--- src/rtl/instruction_loader_if.sv ---
// Byte-stream and instruction-memory write-port bundle for the instruction loader.
// slave is the loader side; master is the host/byte source side.
interface instruction_loader_if #(
  parameter int unsigned ADDR_WIDTH = 8,
  parameter int unsigned DATA_WIDTH = 8
);
  logic                  inStart;
  logic                  inValid;
  logic [DATA_WIDTH-1:0] inByte;
  logic                  outReady;
  logic                  outWriteEnable;
  logic [ADDR_WIDTH-1:0] outWriteAddress;
  logic [DATA_WIDTH-1:0] outWriteData;
  logic                  outCpuHold;
  logic                  outBusy;
  logic                  outDone;
  logic                  outError;

  modport slave (
    input  inStart, inValid, inByte,
    output outReady, outWriteEnable, outWriteAddress, outWriteData,
    output outCpuHold, outBusy, outDone, outError
  );

  modport master (
    output inStart, inValid, inByte,
    input  outReady, outWriteEnable, outWriteAddress, outWriteData,
    input  outCpuHold, outBusy, outDone, outError
  );
endinterface

--- src/rtl/instruction_loader.sv ---
// Receives a framed program image (SYNC, LEN, data, CHK) over a byte stream and writes it into
// instruction memory from address 0, holding the CPU in reset until the checksum verifies.
module instruction_loader #(
  parameter int unsigned           ADDR_WIDTH = 8,
  parameter int unsigned           DATA_WIDTH = 8,
  parameter logic [DATA_WIDTH-1:0] SYNC_BYTE  = 8'hA5
) (
  input logic                  clock,
  input logic                  reset,
  instruction_loader_if.slave  bus
);

  localparam int unsigned          CntW      = ADDR_WIDTH + 1;
  localparam logic [CntW-1:0]      CntOne    = 1;
  localparam logic [CntW-1:0]      FullCount = CntOne << ADDR_WIDTH;

  typedef enum logic [2:0] {
    StIdle,
    StSync,
    StLen,
    StData,
    StCheck,
    StDone,
    StError
  } state_e;

  state_e                state_q;
  logic [CntW-1:0]       count_q;
  logic [DATA_WIDTH-1:0] sum_q;
  logic                  we_q;
  logic [ADDR_WIDTH-1:0] waddr_q;
  logic [DATA_WIDTH-1:0] wdata_q;
  logic                  hold_q;
  logic                  busy_q;
  logic                  done_q;
  logic                  error_q;

  logic                  ready;
  logic                  accept;
  logic [DATA_WIDTH-1:0] sum_next;
  logic [CntW-1:0]       len_count;

  assign ready    = (state_q == StSync) || (state_q == StLen) ||
                    (state_q == StData) || (state_q == StCheck);
  assign accept   = bus.inValid && ready;
  assign sum_next = sum_q + bus.inByte;

  // A zero length byte stands for a full-capacity image.
  always_comb begin
    len_count = CntW'(bus.inByte);
    if (bus.inByte == '0) begin
      len_count = FullCount;
    end
  end

  always_ff @(posedge clock or posedge reset) begin
    if (reset) begin
      state_q <= StIdle;
      count_q <= '0;
      sum_q   <= '0;
      we_q    <= 1'b0;
      waddr_q <= '0;
      wdata_q <= '0;
      hold_q  <= 1'b0;
      busy_q  <= 1'b0;
      done_q  <= 1'b0;
      error_q <= 1'b0;
    end else begin
      we_q <= 1'b0;
      // The address advances as each write strobe retires, so it points past the last word.
      if (we_q) begin
        waddr_q <= waddr_q + ADDR_WIDTH'(1);
      end

      case (state_q)
        StIdle, StDone, StError: begin
          if (bus.inStart) begin
            state_q <= StSync;
            busy_q  <= 1'b1;
            hold_q  <= 1'b1;
            done_q  <= 1'b0;
            error_q <= 1'b0;
          end
        end

        StSync: begin
          if (accept && (bus.inByte == SYNC_BYTE)) begin
            state_q <= StLen;
          end
        end

        StLen: begin
          if (accept) begin
            count_q <= len_count;
            sum_q   <= '0;
            waddr_q <= '0;
            state_q <= StData;
          end
        end

        StData: begin
          if (accept) begin
            we_q    <= 1'b1;
            wdata_q <= bus.inByte;
            sum_q   <= sum_next;
            count_q <= count_q - CntOne;
            if (count_q == CntOne) begin
              state_q <= StCheck;
            end
          end
        end

        StCheck: begin
          if (accept) begin
            sum_q  <= sum_next;
            busy_q <= 1'b0;
            if (sum_next == '0) begin
              state_q <= StDone;
              done_q  <= 1'b1;
              hold_q  <= 1'b0;
            end else begin
              state_q <= StError;
              error_q <= 1'b1;
            end
          end
        end

        default: state_q <= StIdle;
      endcase
    end
  end

  assign bus.outReady        = ready;
  assign bus.outWriteEnable  = we_q;
  assign bus.outWriteAddress = waddr_q;
  assign bus.outWriteData    = wdata_q;
  assign bus.outCpuHold      = hold_q;
  assign bus.outBusy         = busy_q;
  assign bus.outDone         = done_q;
  assign bus.outError        = error_q;

endmodule

--- src/flat_wrapper.sv ---
// flat-port wrapper written by rule: the top's interface ports become plain ports
module instruction_loader_flat 
#(
  parameter int unsigned           ADDR_WIDTH = 8,
  parameter int unsigned           DATA_WIDTH = 8,
  parameter logic [DATA_WIDTH-1:0] SYNC_BYTE  = 8'hA5
)
  (clock, reset, bus_inStart, bus_inValid, bus_inByte, bus_outReady, bus_outWriteEnable, bus_outWriteAddress, bus_outWriteData, bus_outCpuHold, bus_outBusy, bus_outDone, bus_outError);
  instruction_loader_if #(.ADDR_WIDTH(ADDR_WIDTH), .DATA_WIDTH(DATA_WIDTH)) bus_i ();
  input logic clock;
  input logic reset;
  input wire logic [$bits(bus_i.inStart)-1:0] bus_inStart;
  input wire logic [$bits(bus_i.inValid)-1:0] bus_inValid;
  input wire logic [$bits(bus_i.inByte)-1:0] bus_inByte;
  output wire logic [$bits(bus_i.outReady)-1:0] bus_outReady;
  output wire logic [$bits(bus_i.outWriteEnable)-1:0] bus_outWriteEnable;
  output wire logic [$bits(bus_i.outWriteAddress)-1:0] bus_outWriteAddress;
  output wire logic [$bits(bus_i.outWriteData)-1:0] bus_outWriteData;
  output wire logic [$bits(bus_i.outCpuHold)-1:0] bus_outCpuHold;
  output wire logic [$bits(bus_i.outBusy)-1:0] bus_outBusy;
  output wire logic [$bits(bus_i.outDone)-1:0] bus_outDone;
  output wire logic [$bits(bus_i.outError)-1:0] bus_outError;
  assign bus_i.inStart = bus_inStart;
  assign bus_i.inValid = bus_inValid;
  assign bus_i.inByte = bus_inByte;
  assign bus_outReady = bus_i.outReady;
  assign bus_outWriteEnable = bus_i.outWriteEnable;
  assign bus_outWriteAddress = bus_i.outWriteAddress;
  assign bus_outWriteData = bus_i.outWriteData;
  assign bus_outCpuHold = bus_i.outCpuHold;
  assign bus_outBusy = bus_i.outBusy;
  assign bus_outDone = bus_i.outDone;
  assign bus_outError = bus_i.outError;
  instruction_loader #(.ADDR_WIDTH(ADDR_WIDTH), .DATA_WIDTH(DATA_WIDTH), .SYNC_BYTE(SYNC_BYTE)) u_core (.clock(clock), .reset(reset), .bus(bus_i));
endmodule
--- config.mk ---
export PLATFORM = asap7
export DESIGN_NAME = instruction_loader_flat
export DESIGN_NICKNAME = d
export VERILOG_FILES = /design/src/rtl/instruction_loader_if.sv /design/src/rtl/instruction_loader.sv /design/src/flat_wrapper.sv
export SDC_FILE = /design/constraint.sdc
export NUM_CORES = 1
export LEC_CHECK = 0
export BUFFER_PORTS_ARGS = -buffer_cell BUFx2_ASAP7_75t_R
export CORE_MARGIN = 1.2
export CORE_UTILIZATION = 60
export CORNER = BC
export CTS_CLUSTER_SIZE = 30
export DETAILED_ROUTE_END_ITERATION = 16
export PLACE_DENSITY = 0.81
export SYNTH_ARGS = -nofsm -noshare
export SYNTH_HDL_FRONTEND = slang
export SYNTH_SLANG_ARGS = --single-unit
export TNS_END_PERCENT = 20
--- constraint.sdc ---
# times in ps, capacitances in fF
create_clock -name clock -period 820 [get_ports clock]
set_input_delay 164 -clock clock [delete_from_list [all_inputs] [get_ports clock]]
set_output_delay 164 -clock clock [all_outputs]
set_load 5 [all_outputs]
==> impl_metrics.ini, run 1 <==
[grt]
grt_max_degree = 42
grt_pass1_vias = 2553
grt_pass1_wl_um = 1190
grt_remaining_overflow = 0
grt_usage = 0.0821

[synth]
ys_types = 41
synth_area_sq_um = 39.2
synth-simple-area-share = 0.185
yosysTopAreaCellShare = 0.397
synth.avg_cell_area_sq_um = 0.136
synth-adder-area-share = 0.0153
synth.area.top_cells = DFFASRHQNx1, AO21x1, INVx1
synth-xor-area-share = 0.0699
ys.flop_type = DFFASRHQNx1
postSynthCellCount = 288
synthArstFlopShare = 1.00
synth_compound_area_frac = 0.244
ys_ff_latch = 41
synth_top_area_cell = DFFASRHQNx1
synth_comb_area_leader = compound AO/OA/AOI/OAI gates
ys_warn_count = 1
seq_area_frac_synth = 0.397

[final_layout]
final_util = 0.713
syn_to_final_growth_pct = 13.8
fin_nets = 367
n_antenna_cell = 0
finish.instance_area_sq_um = 44.6
drive_gt1_frac = 0.276

[route]
wl_per_cell_um = 1.77
firstDrtPassIters = 3
drt_wl_total_um = 731
routed_via_density = 6.89
antenna_left = 0
drc = 0
vias = 2844
drtIter0Drc = 75

[power]
power.leakage_nw = 21.6
peakVddDrop_mv = 2.07
power.density_nw_per_um2 = 9890
power_frac_seq = 0.325
pwr-share-comb = 0.582
internal_power_mw = 0.243
power_switching_mw = 0.198
clkPwrFrac = 0.093
swShare = 0.448

[clocking]
cts_setup_buffers = 0
cts_resized = 0
clockBufferDepth = 2
h-tree-depth = 2
clk-insertion-delay-late_ps = 41
path_clk_slew_ps = 26
numCtsBuffers = 5
cts_tree = done
holdBufCountCts = 0
cts-root-buf = BUFx2
cts_num_sinks = 41

[worst_hold_path]
hp-class = flop to flop

[timing]
hold_violations = 0
tns_ps = 0
worst_slew_margin_rel = 0.214
setup_violations = 0
finalHoldWorstSlack_ps = 40.1
max_freq_ghz = 2.65
rsz0062_at_grt = no
worst_slew_pin_slew_ps = 251
fin_crit_sh = 0.461
timing.final.crit_period_ps = 378
finalClockSkew_ps = 4.43
finalMaxSlewViolations = 0

[place]
io_buffers = 33
placed_area_sq_um = 43.9
place_hpwl_um = 542
gp_congestion = 0.545

[setup_path]
crit_type = flop to output port
worstSetupStartpointType = flop
path_max_fanout = 15
critPathArrivalTime_ps = 214
worst_ep_required_time_ps = 656
worstSetupEndpointType = output port

[floorplanning]
initial_core_util = 0.626
die_area_sq_um = 110
die_x_um = 10.5
placementRows = 29
die_y_um = 10.5
coreArea_sq_um = 62.6
pin_count = 34

[flow_run]
drv_cap = 0

[status]
status = completed
## per-stage QoR
stage               std cells  setup slack (ps)  power, mW
finish                    413               442      0.441
global route              413               436      0.456
CTS                       413               442      0.441
detailed placement        405               419      0.401
global placement          405               422      0.397
floorplan                 328               440      0.371
## cells in the final DEF, fill, tap and decap left out, drive strengths merged, types with 2 or more instances in the layout
cell type,count
AND2,10
AO221,2
OR3,9
TIEHI,41
AND3,18
DFFASRHQN,41
AO22,2
NAND3,2
AND4,3
XOR2,3
BUF,40
AOI21,6
AO32,5
INV,53
AO21,28
OA21,15
AND5,3
OAI21,13
OR4,3
NOR2,6
OA211,2
OR5,2
OAI22,4
AOI22,4
OR2,2
MAJ,3
NAND2,16
XNOR2,14
## cell families after synthesis
| family | count (synthesis) |
|---|---|
| buffers and inverters | 66 |
| adders and majority gates | 4 |
| and+or+nand+nor | 74 |
| xor gates and xnor gates | 17 |
| DFF | 41 |
| AOI/OAI and AO/OA | 85 |
| other | 1 |
## power groups by stage
stage,combinational [mW],clock (mW),sequential [mW]
2_1_floorplan,0.236,0,0.135
3_3_place_gp,0.253,0,0.145
3_5_place_dp,0.255,0,0.145
4_1_cts,0.256,0.0413,0.143
5_1_grt,0.267,0.0430,0.146
6_report,0.257,0.0409,0.143
## critical path, stage by stage, from the launching register on
cell         delay, ps
DFFASRHQNx1         83
NAND2x1             41
XNOR2x2             30
BUFx2               19
## sequential cells by signal (all words and copies together), names as in the netlist
signal	count
u_core.count_q	9
u_core.bus.outWriteAddress	8
u_core.bus.outWriteData	8
u_core.sum_q	8
u_core.state_q	3
u_core.bus.outBusy	1
u_core.bus.outCpuHold	1
u_core.bus.outDone	1
u_core.bus.outError	1
u_core.bus.outWriteEnable	1
## synth_stat cells (3+ instances only)
cell / count
INVx1: 50
DFFASRHQNx1: 41
AO21x1: 27
AND3x1: 18
NAND2x1: 16
OA21x2: 15
OAI21x1: 13
XNOR2x2: 13
BUFx2: 12
AND2x2: 10
OR3x1: 9
AOI21x1: 6
AO32x1: 5
NOR2x1: 5
AOI22x1: 4
OAI22x1: 4
AND4x1: 3
MAJx2: 3
OR4x1: 3
XOR2x2: 3
## final timing paths
path | startpoint | to | cells after the start | slack (ps)
max reg2reg | u_core.state_q[0]$_DFFE_PP0P_ | u_core.state_q[1]$_DFFE_PP0P_ | 8 | 517
max | u_core.state_q[0]$_DFFE_PP0P_ | bus_outReady | 3 | 442
min reg2reg | u_core.sum_q[7]$_DFFE_PP0P_ | u_core.sum_q[7]$_DFFE_PP0P_ | 1 | 40
min in group asynchronous | reset | u_core.bus.outWriteAddress[4]$_DFF_PP0_ | 2 | 185
max in group asynchronous | reset | u_core.state_q[0]$_DFFE_PP0P_ | 2 | 596
min | u_core.sum_q[7]$_DFFE_PP0P_ | u_core.sum_q[7]$_DFFE_PP0P_ | 1 | 40
## per-layer routing
metal / wire, um / share of wire / track usage / up-vias
M1: - / - / - / 1059
M2: 266 / 0.36 / 0.189 / 1572
M3: 368 / 0.50 / 0.170 / 188
M4: 75 / 0.10 / 0.0194 / 25
M5: 20 / 0.027 / 0.0201 / 0
M6: 0 / 0 / 0 / 0
M7: 0 / 0 / 0 / -
## final cells by class
cell class                 instances  area (sq um)
clock buffer                       7         0.612
fill                             377          18.0
inverter                          52          2.35
tie                               41          1.79
sequential                        41          15.5
tap                               58          1.69
multi-input combinational        180          20.1
timing repair buffer              33          2.41
clock inverter                     1        0.0729
No activity file was read; power rests on OpenSTA's default activity.
==> run 2, diff against run 1 <==
--- a/config.mk
+++ b/config.mk
@@ -7,11 +7,11 @@
 export LEC_CHECK = 0
 export BUFFER_PORTS_ARGS = -buffer_cell BUFx2_ASAP7_75t_R
 export CORE_MARGIN = 1.2
-export CORE_UTILIZATION = 60
+export CORE_UTILIZATION = 59
 export CORNER = BC
 export CTS_CLUSTER_SIZE = 30
 export DETAILED_ROUTE_END_ITERATION = 16
-export PLACE_DENSITY = 0.81
+export PLACE_DENSITY = 0.8
 export SYNTH_ARGS = -nofsm -noshare
 export SYNTH_HDL_FRONTEND = slang
 export SYNTH_SLANG_ARGS = --single-unit
==> constraint.sdc (replaced) <==
# times in ps, capacitances in fF
create_clock -name clock -period 381 [get_ports clock]
set_input_delay 76.2 -clock clock [delete_from_list [all_inputs] [get_ports clock]]
set_output_delay 76.2 -clock clock [all_outputs]
set_load 5 [all_outputs]
==> run 2 against run 1 <==
  * Worst hold slack lost 0.31 ps
  * Cell count is 0.73% higher
  * Cell area is 0.59% higher
  * Non-clock buffer count is 3 higher
  * Combinational power up 120%
  * Via count decreased by 2.7%
  * Clock-buffer cell count did not move
  * Sequential power is 120% higher
  * Clock skew shrank 0.63 ps
  * Global-route usage fell by 0.065 points
  * Critical path type unchanged
  * Largest power group unchanged
==> impl_metrics.ini, run 2 (synthesis results as in run 1) <==
[final_layout]
regArea_sq_um = 15.5
largest_reg_flops = 9
multiInputGateArea_sq_um = 20.1
final_cell_mix = INVx1, DFFASRHQNx1, TIEHIx1
nFillCells = 347
fin_nets = 370
n_antenna_cell = 0
final_common_cell = INVx1
largest-register = u_core.count_q
syn_to_final_growth_pct = 14.5
drive_gt1_frac = 0.282

[setup_path]
worstSetupEndpointType = output port
worstSetupStartpointType = flop
critPathMaxStageDelay_ps = 81
cp_top_family = flip-flops
cp_slowest_cell = DFFASRHQNx1
crit_type = flop to output port
path_max_fanout = 15
worst_ep_required_time_ps = 305
critPathArrivalTime_ps = 213
critPathBufInv = 1
cp_cell_sequence = NAND2x1, XNOR2x2, BUFx2

[clocking]
clockBufferDepth = 2
holdBufCountCts = 0
cts_tree = done
cts_setup_buffers = 0
clk-insertion-delay-late_ps = 40
h-tree-depth = 2
cts-root-buf = BUFx2
path_clk_slew_ps = 27
numCtsBuffers = 5
cts_resized = 0
cts_num_sinks = 41

[route]
antenna_left = 0
firstDrtPassIters = 4
drc = 0
drtIter0Drc = 92
wl_per_cell_um = 1.70
vias = 2766
drt_wl_total_um = 706
routed_via_density = 6.65

[place]
io_buffers = 33
place_hpwl_um = 535
dp_slack_ps = 67.4
gp_congestion = 0.581

[timing]
fin_crit_sh = 0.759
rsz0062_at_grt = no
finalHoldWorstSlack_ps = 39.8
worst_slew_pin_slew_ps = 93.1
timing.final.crit_period_ps = 289
tns_ps = 0
worst_slew_margin_rel = 0.709
finalClockSkew_ps = 3.81
setup_violations = 0
finalMaxSlewViolations = 0
hold_violations = 0
max_freq_ghz = 3.46
fin_ws_ps = 91.7

[power]
power_frac_seq = 0.325
swShare = 0.446
internal_power_mw = 0.525
pwr-share-comb = 0.583
power.density_nw_per_um2 = 21100
power_switching_mw = 0.423
power.leakage_nw = 21.9
peakVddDrop_mv = 4.23
clkPwrFrac = 0.092

[status]
status = completed

[floorplanning]
placementRows = 29
coreArea_sq_um = 63.4
die_x_um = 10.6
die_area_sq_um = 111
die_y_um = 10.6
pin_count = 34
initial_core_util = 0.618

[grt]
grt_max_degree = 42
grt_usage = 0.0814
grt_pass1_vias = 2689
grt_pass1_wl_um = 1200
grt_remaining_overflow = 0

[worst_hold_path]
hp-class = flop to flop

[flow_run]
drv_cap = 0
-- run 2: cell type report --
cell class              instances  share of cell area
multi-input cells             180               0.449
flip-flops and latches         41               0.346
repair buffers                 36              0.0595
inverters                      52              0.0523
tie cells                      41              0.0400
well taps                      58              0.0377
clock buffers                   7              0.0136
clock inverters                 1             0.00162
-- run 2: power by group through the flow --
stage                     combinational, mW  sequential, mW  clock (mW)
after floorplan                       0.508           0.290           0
after global placement                0.546           0.311           0
after detailed placement              0.551           0.312           0
after CTS                             0.552           0.307      0.0884
after global routing                  0.576           0.313      0.0919
final                                 0.553           0.308      0.0871
-- run 2: layer usage --
| metal | wire length (um) | part of all wire | GRT usage |
|---|---|---|---|
| M4 | 60 | 0.085 | 0.0214 |
| M7 | 0 | 0 | 0 |
| M5 | 21 | 0.030 | 0.0226 |
| M6 | 0 | 0 | 0 |
| M3 | 358 | 0.51 | 0.170 |
| M2 | 265 | 0.38 | 0.181 |
-- run 2: final timing paths --
path	startpoint	cells after the start	to	slack, ps
setup reg to reg	u_core.sum_q[0]$_DFFE_PP0P_	11	u_core.bus.outDone$_DFFE_PP0P_	105
hold / removal	u_core.bus.outDone$_DFFE_PP0P_	1	u_core.bus.outDone$_DFFE_PP0P_	40
min in group asynchronous	reset	3	u_core.bus.outWriteAddress[4]$_DFF_PP0_	63
setup / recovery	u_core.state_q[0]$_DFFE_PP0P_	3	bus_outReady	92
hold reg to reg	u_core.bus.outDone$_DFFE_PP0P_	1	u_core.bus.outDone$_DFFE_PP0P_	40
max in group asynchronous	reset	3	u_core.state_q[0]$_DFFE_PP0P_	297
-- run 2: through the flow --
step                cells  cell area (sq um)  utilization  power [mW]
floorplan             328               40.9            -       0.798
global placement      408               44.2        0.697       0.857
detailed placement    408               44.2        0.697       0.863
CTS                   416               44.9        0.708       0.947
global route          416               44.9        0.708       0.981
finish                416               44.9        0.708       0.947
-- run 2: worst register-to-register path: stages (launching register included) --
cell         delay, ps
DFFASRHQNx1         54
INVx1               12
AND2x2              18
FAx1                21
INVx1               12
MAJx2               23
AOI21x1             12
XOR2x2              26
AND5x2              29
AND5x2              35
NAND2x1             11
AOI21x1              9
==> run 3, diff against run 2 <==
==> constraint.sdc (replaced) <==
# times in ps, capacitances in fF
create_clock -name clock -period 288 [get_ports clock]
set_input_delay 57.6 -clock clock [delete_from_list [all_inputs] [get_ports clock]]
set_output_delay 57.6 -clock clock [all_outputs]
set_load 5 [all_outputs]
==> run 3 against run 2 <==
  * Clock skew grew 0.064 ps
  * Worst hold slack got worse by 4.3 ps
  * Core utilization rose by 0.55 points
  * Sequential share of layout area shrank 0.27 points
  * Combinational power rose by 36%
  * Critical path depth rose by 8
  * Largest cell class unchanged
  * First-iteration DRC count decreased by 35%
  * Die area unchanged
  * Critical endpoint is now u_core.bus.outDone$_DFFE_PP0P_
  * Highest routed layer unchanged
  * Cell count rose by 0.96%
==> impl_metrics.ini, run 3 (synthesis results as in run 1) <==
[status]
status = completed

[power]
swShare = 0.444
power_mw = 1.26
power.leakage_nw = 22.1
power_frac_seq = 0.315
peakVddDrop_mv = 5.62
clkPwrFrac = 0.091
power_switching_mw = 0.561
internal_power_mw = 0.703
power.density_nw_per_um2 = 28000
pwr-share-comb = 0.594

[timing]
worst_slew_pin_slew_ps = 94.3
rsz0062_at_grt = no
max_freq_ghz = 3.65
worst_slew_margin_rel = 0.705
tns_ps = 0
finalMaxSlewViolations = 0
hold_violations = 0
finalClockSkew_ps = 3.87
timing.final.crit_period_ps = 274
setup_violations = 0
fin_ws_ps = 14.4
finalHoldWorstSlack_ps = 35.5
fin_crit_sh = 0.950

[final_layout]
fin_cells = 420
final_cell_mix = INVx1, DFFASRHQNx1, TIEHIx1
syn_to_final_growth_pct = 15.4
finish.instance_area_sq_um = 45.2
fin_nets = 374
largest-register = u_core.count_q
final_util = 0.713
largest_reg_flops = 9
drive_gt1_frac = 0.290
final_common_cell = INVx1
n_antenna_cell = 0

[setup_path]
path_max_fanout = 4
worst_ep_required_time_ps = 314
worstSetupStartpointType = flop
cp_cell_sequence = INVx1, AND2x2, FAx1, INVx1, MAJx2, AOI21x1, XOR2x2, AND5x2, AND5x2, NAND2x1, AOI21x1
worstSetupEndpointType = flop
cp_slowest_cell = DFFASRHQNx1
critPathMaxStageDelay_ps = 53
crit_type = flop to flop
critPathArrivalTime_ps = 300

[place]
placedCellCount = 412
gp_congestion = 0.583
io_buffers = 33
placed_area_sq_um = 44.5
place_hpwl_um = 554
dp_slack_ps = 10.6

[grt]
grt_pass1_vias = 2601
grt_usage = 0.0819
grt_pass1_wl_um = 1210
grt_remaining_overflow = 0
grt_max_degree = 42

[route]
vias = 2844
wl_per_cell_um = 1.72
drt_wl_total_um = 724
antenna_left = 0
firstDrtPassIters = 3
drtIter0Drc = 60
drc = 0
routed_via_density = 6.77

[clocking]
numCtsBuffers = 5
cts_resized = 0
cts_num_sinks = 41
clockBufferDepth = 2
cts_setup_buffers = 0
cts_tree = done
clk-insertion-delay-late_ps = 39
h-tree-depth = 2
path_clk_slew_ps = 27
holdBufCountCts = 0
cts-root-buf = BUFx2

[flow_run]
drv_cap = 0

[floorplanning]
coreArea_sq_um = 63.4
die_area_sq_um = 111
initial_core_util = 0.618
pin_count = 34
die_x_um = 10.6
placementRows = 29
die_y_um = 10.6

[worst_hold_path]
hp-class = input pin to flop
==> run 3: cell types whose count changed in the layout (fill, tap and decap cells not counted), sizes merged <==
cell and change:
BUF +4
==> run 3: final timing paths <==
path	start	to	slack, ps	cells past startpoint
min in group asynchronous	reset	u_core.bus.outWriteAddress[1]$_DFF_PP0_	43	3
max	u_core.sum_q[0]$_DFFE_PP0P_	u_core.bus.outDone$_DFFE_PP0P_	14	11
max in group asynchronous	reset	u_core.sum_q[4]$_DFFE_PP0P_	220	3
max reg2reg	u_core.sum_q[0]$_DFFE_PP0P_	u_core.bus.outDone$_DFFE_PP0P_	14	11
min reg2reg	u_core.bus.outDone$_DFFE_PP0P_	u_core.bus.outDone$_DFFE_PP0P_	41	1
min	bus_inByte[7]	u_core.bus.outWriteData[7]$_DFFE_PP0P_	36	2
==> run 3: worst max-delay path, delay by kind of cell (launching register included) <==
kind                       cells  cell delay, ps
and+or+nand+nor                4              92
DFF                            1              53
adders and majority gates      2              43
xor gates and xnor gates       1              26
buffers and inverters          2              22
AOI/OAI and AO/OA              2              22
==> run 3: metal layers <==
layer / GRT usage / vias to the layer above / wire (um)
M7: 0 / - / 0
M5: 0.0188 / 0 / 20
M3: 0.167 / 187 / 369
M4: 0.0185 / 28 / 69
M1: - / 1074 / -
M6: 0 / 0 / 0
M2: 0.193 / 1555 / 264
==> run 3: cell type report <==
type / instances / area, sq um
Multi-Input combinational cell: 180 / 20.1
Fill cell: 356 / 18.2
Sequential cell: 41 / 15.5
Timing Repair Buffer: 40 / 3.02
Inverter: 52 / 2.35
Tie cell: 41 / 1.79
Tap cell: 58 / 1.69
Clock buffer: 7 / 0.612
Clock inverter: 1 / 0.0729
==> run 3: power groups by stage <==
| stage | clock, mW | sequential (mW) | combinational [mW] |
|---|---|---|---|
| after floorplan | 0 | 0.383 | 0.672 |
| after global placement | 0 | 0.402 | 0.744 |
| after detailed placement | 0 | 0.404 | 0.751 |
| after CTS | 0.116 | 0.398 | 0.752 |
| after global routing | 0.121 | 0.404 | 0.786 |
| final | 0.115 | 0.398 | 0.751 |
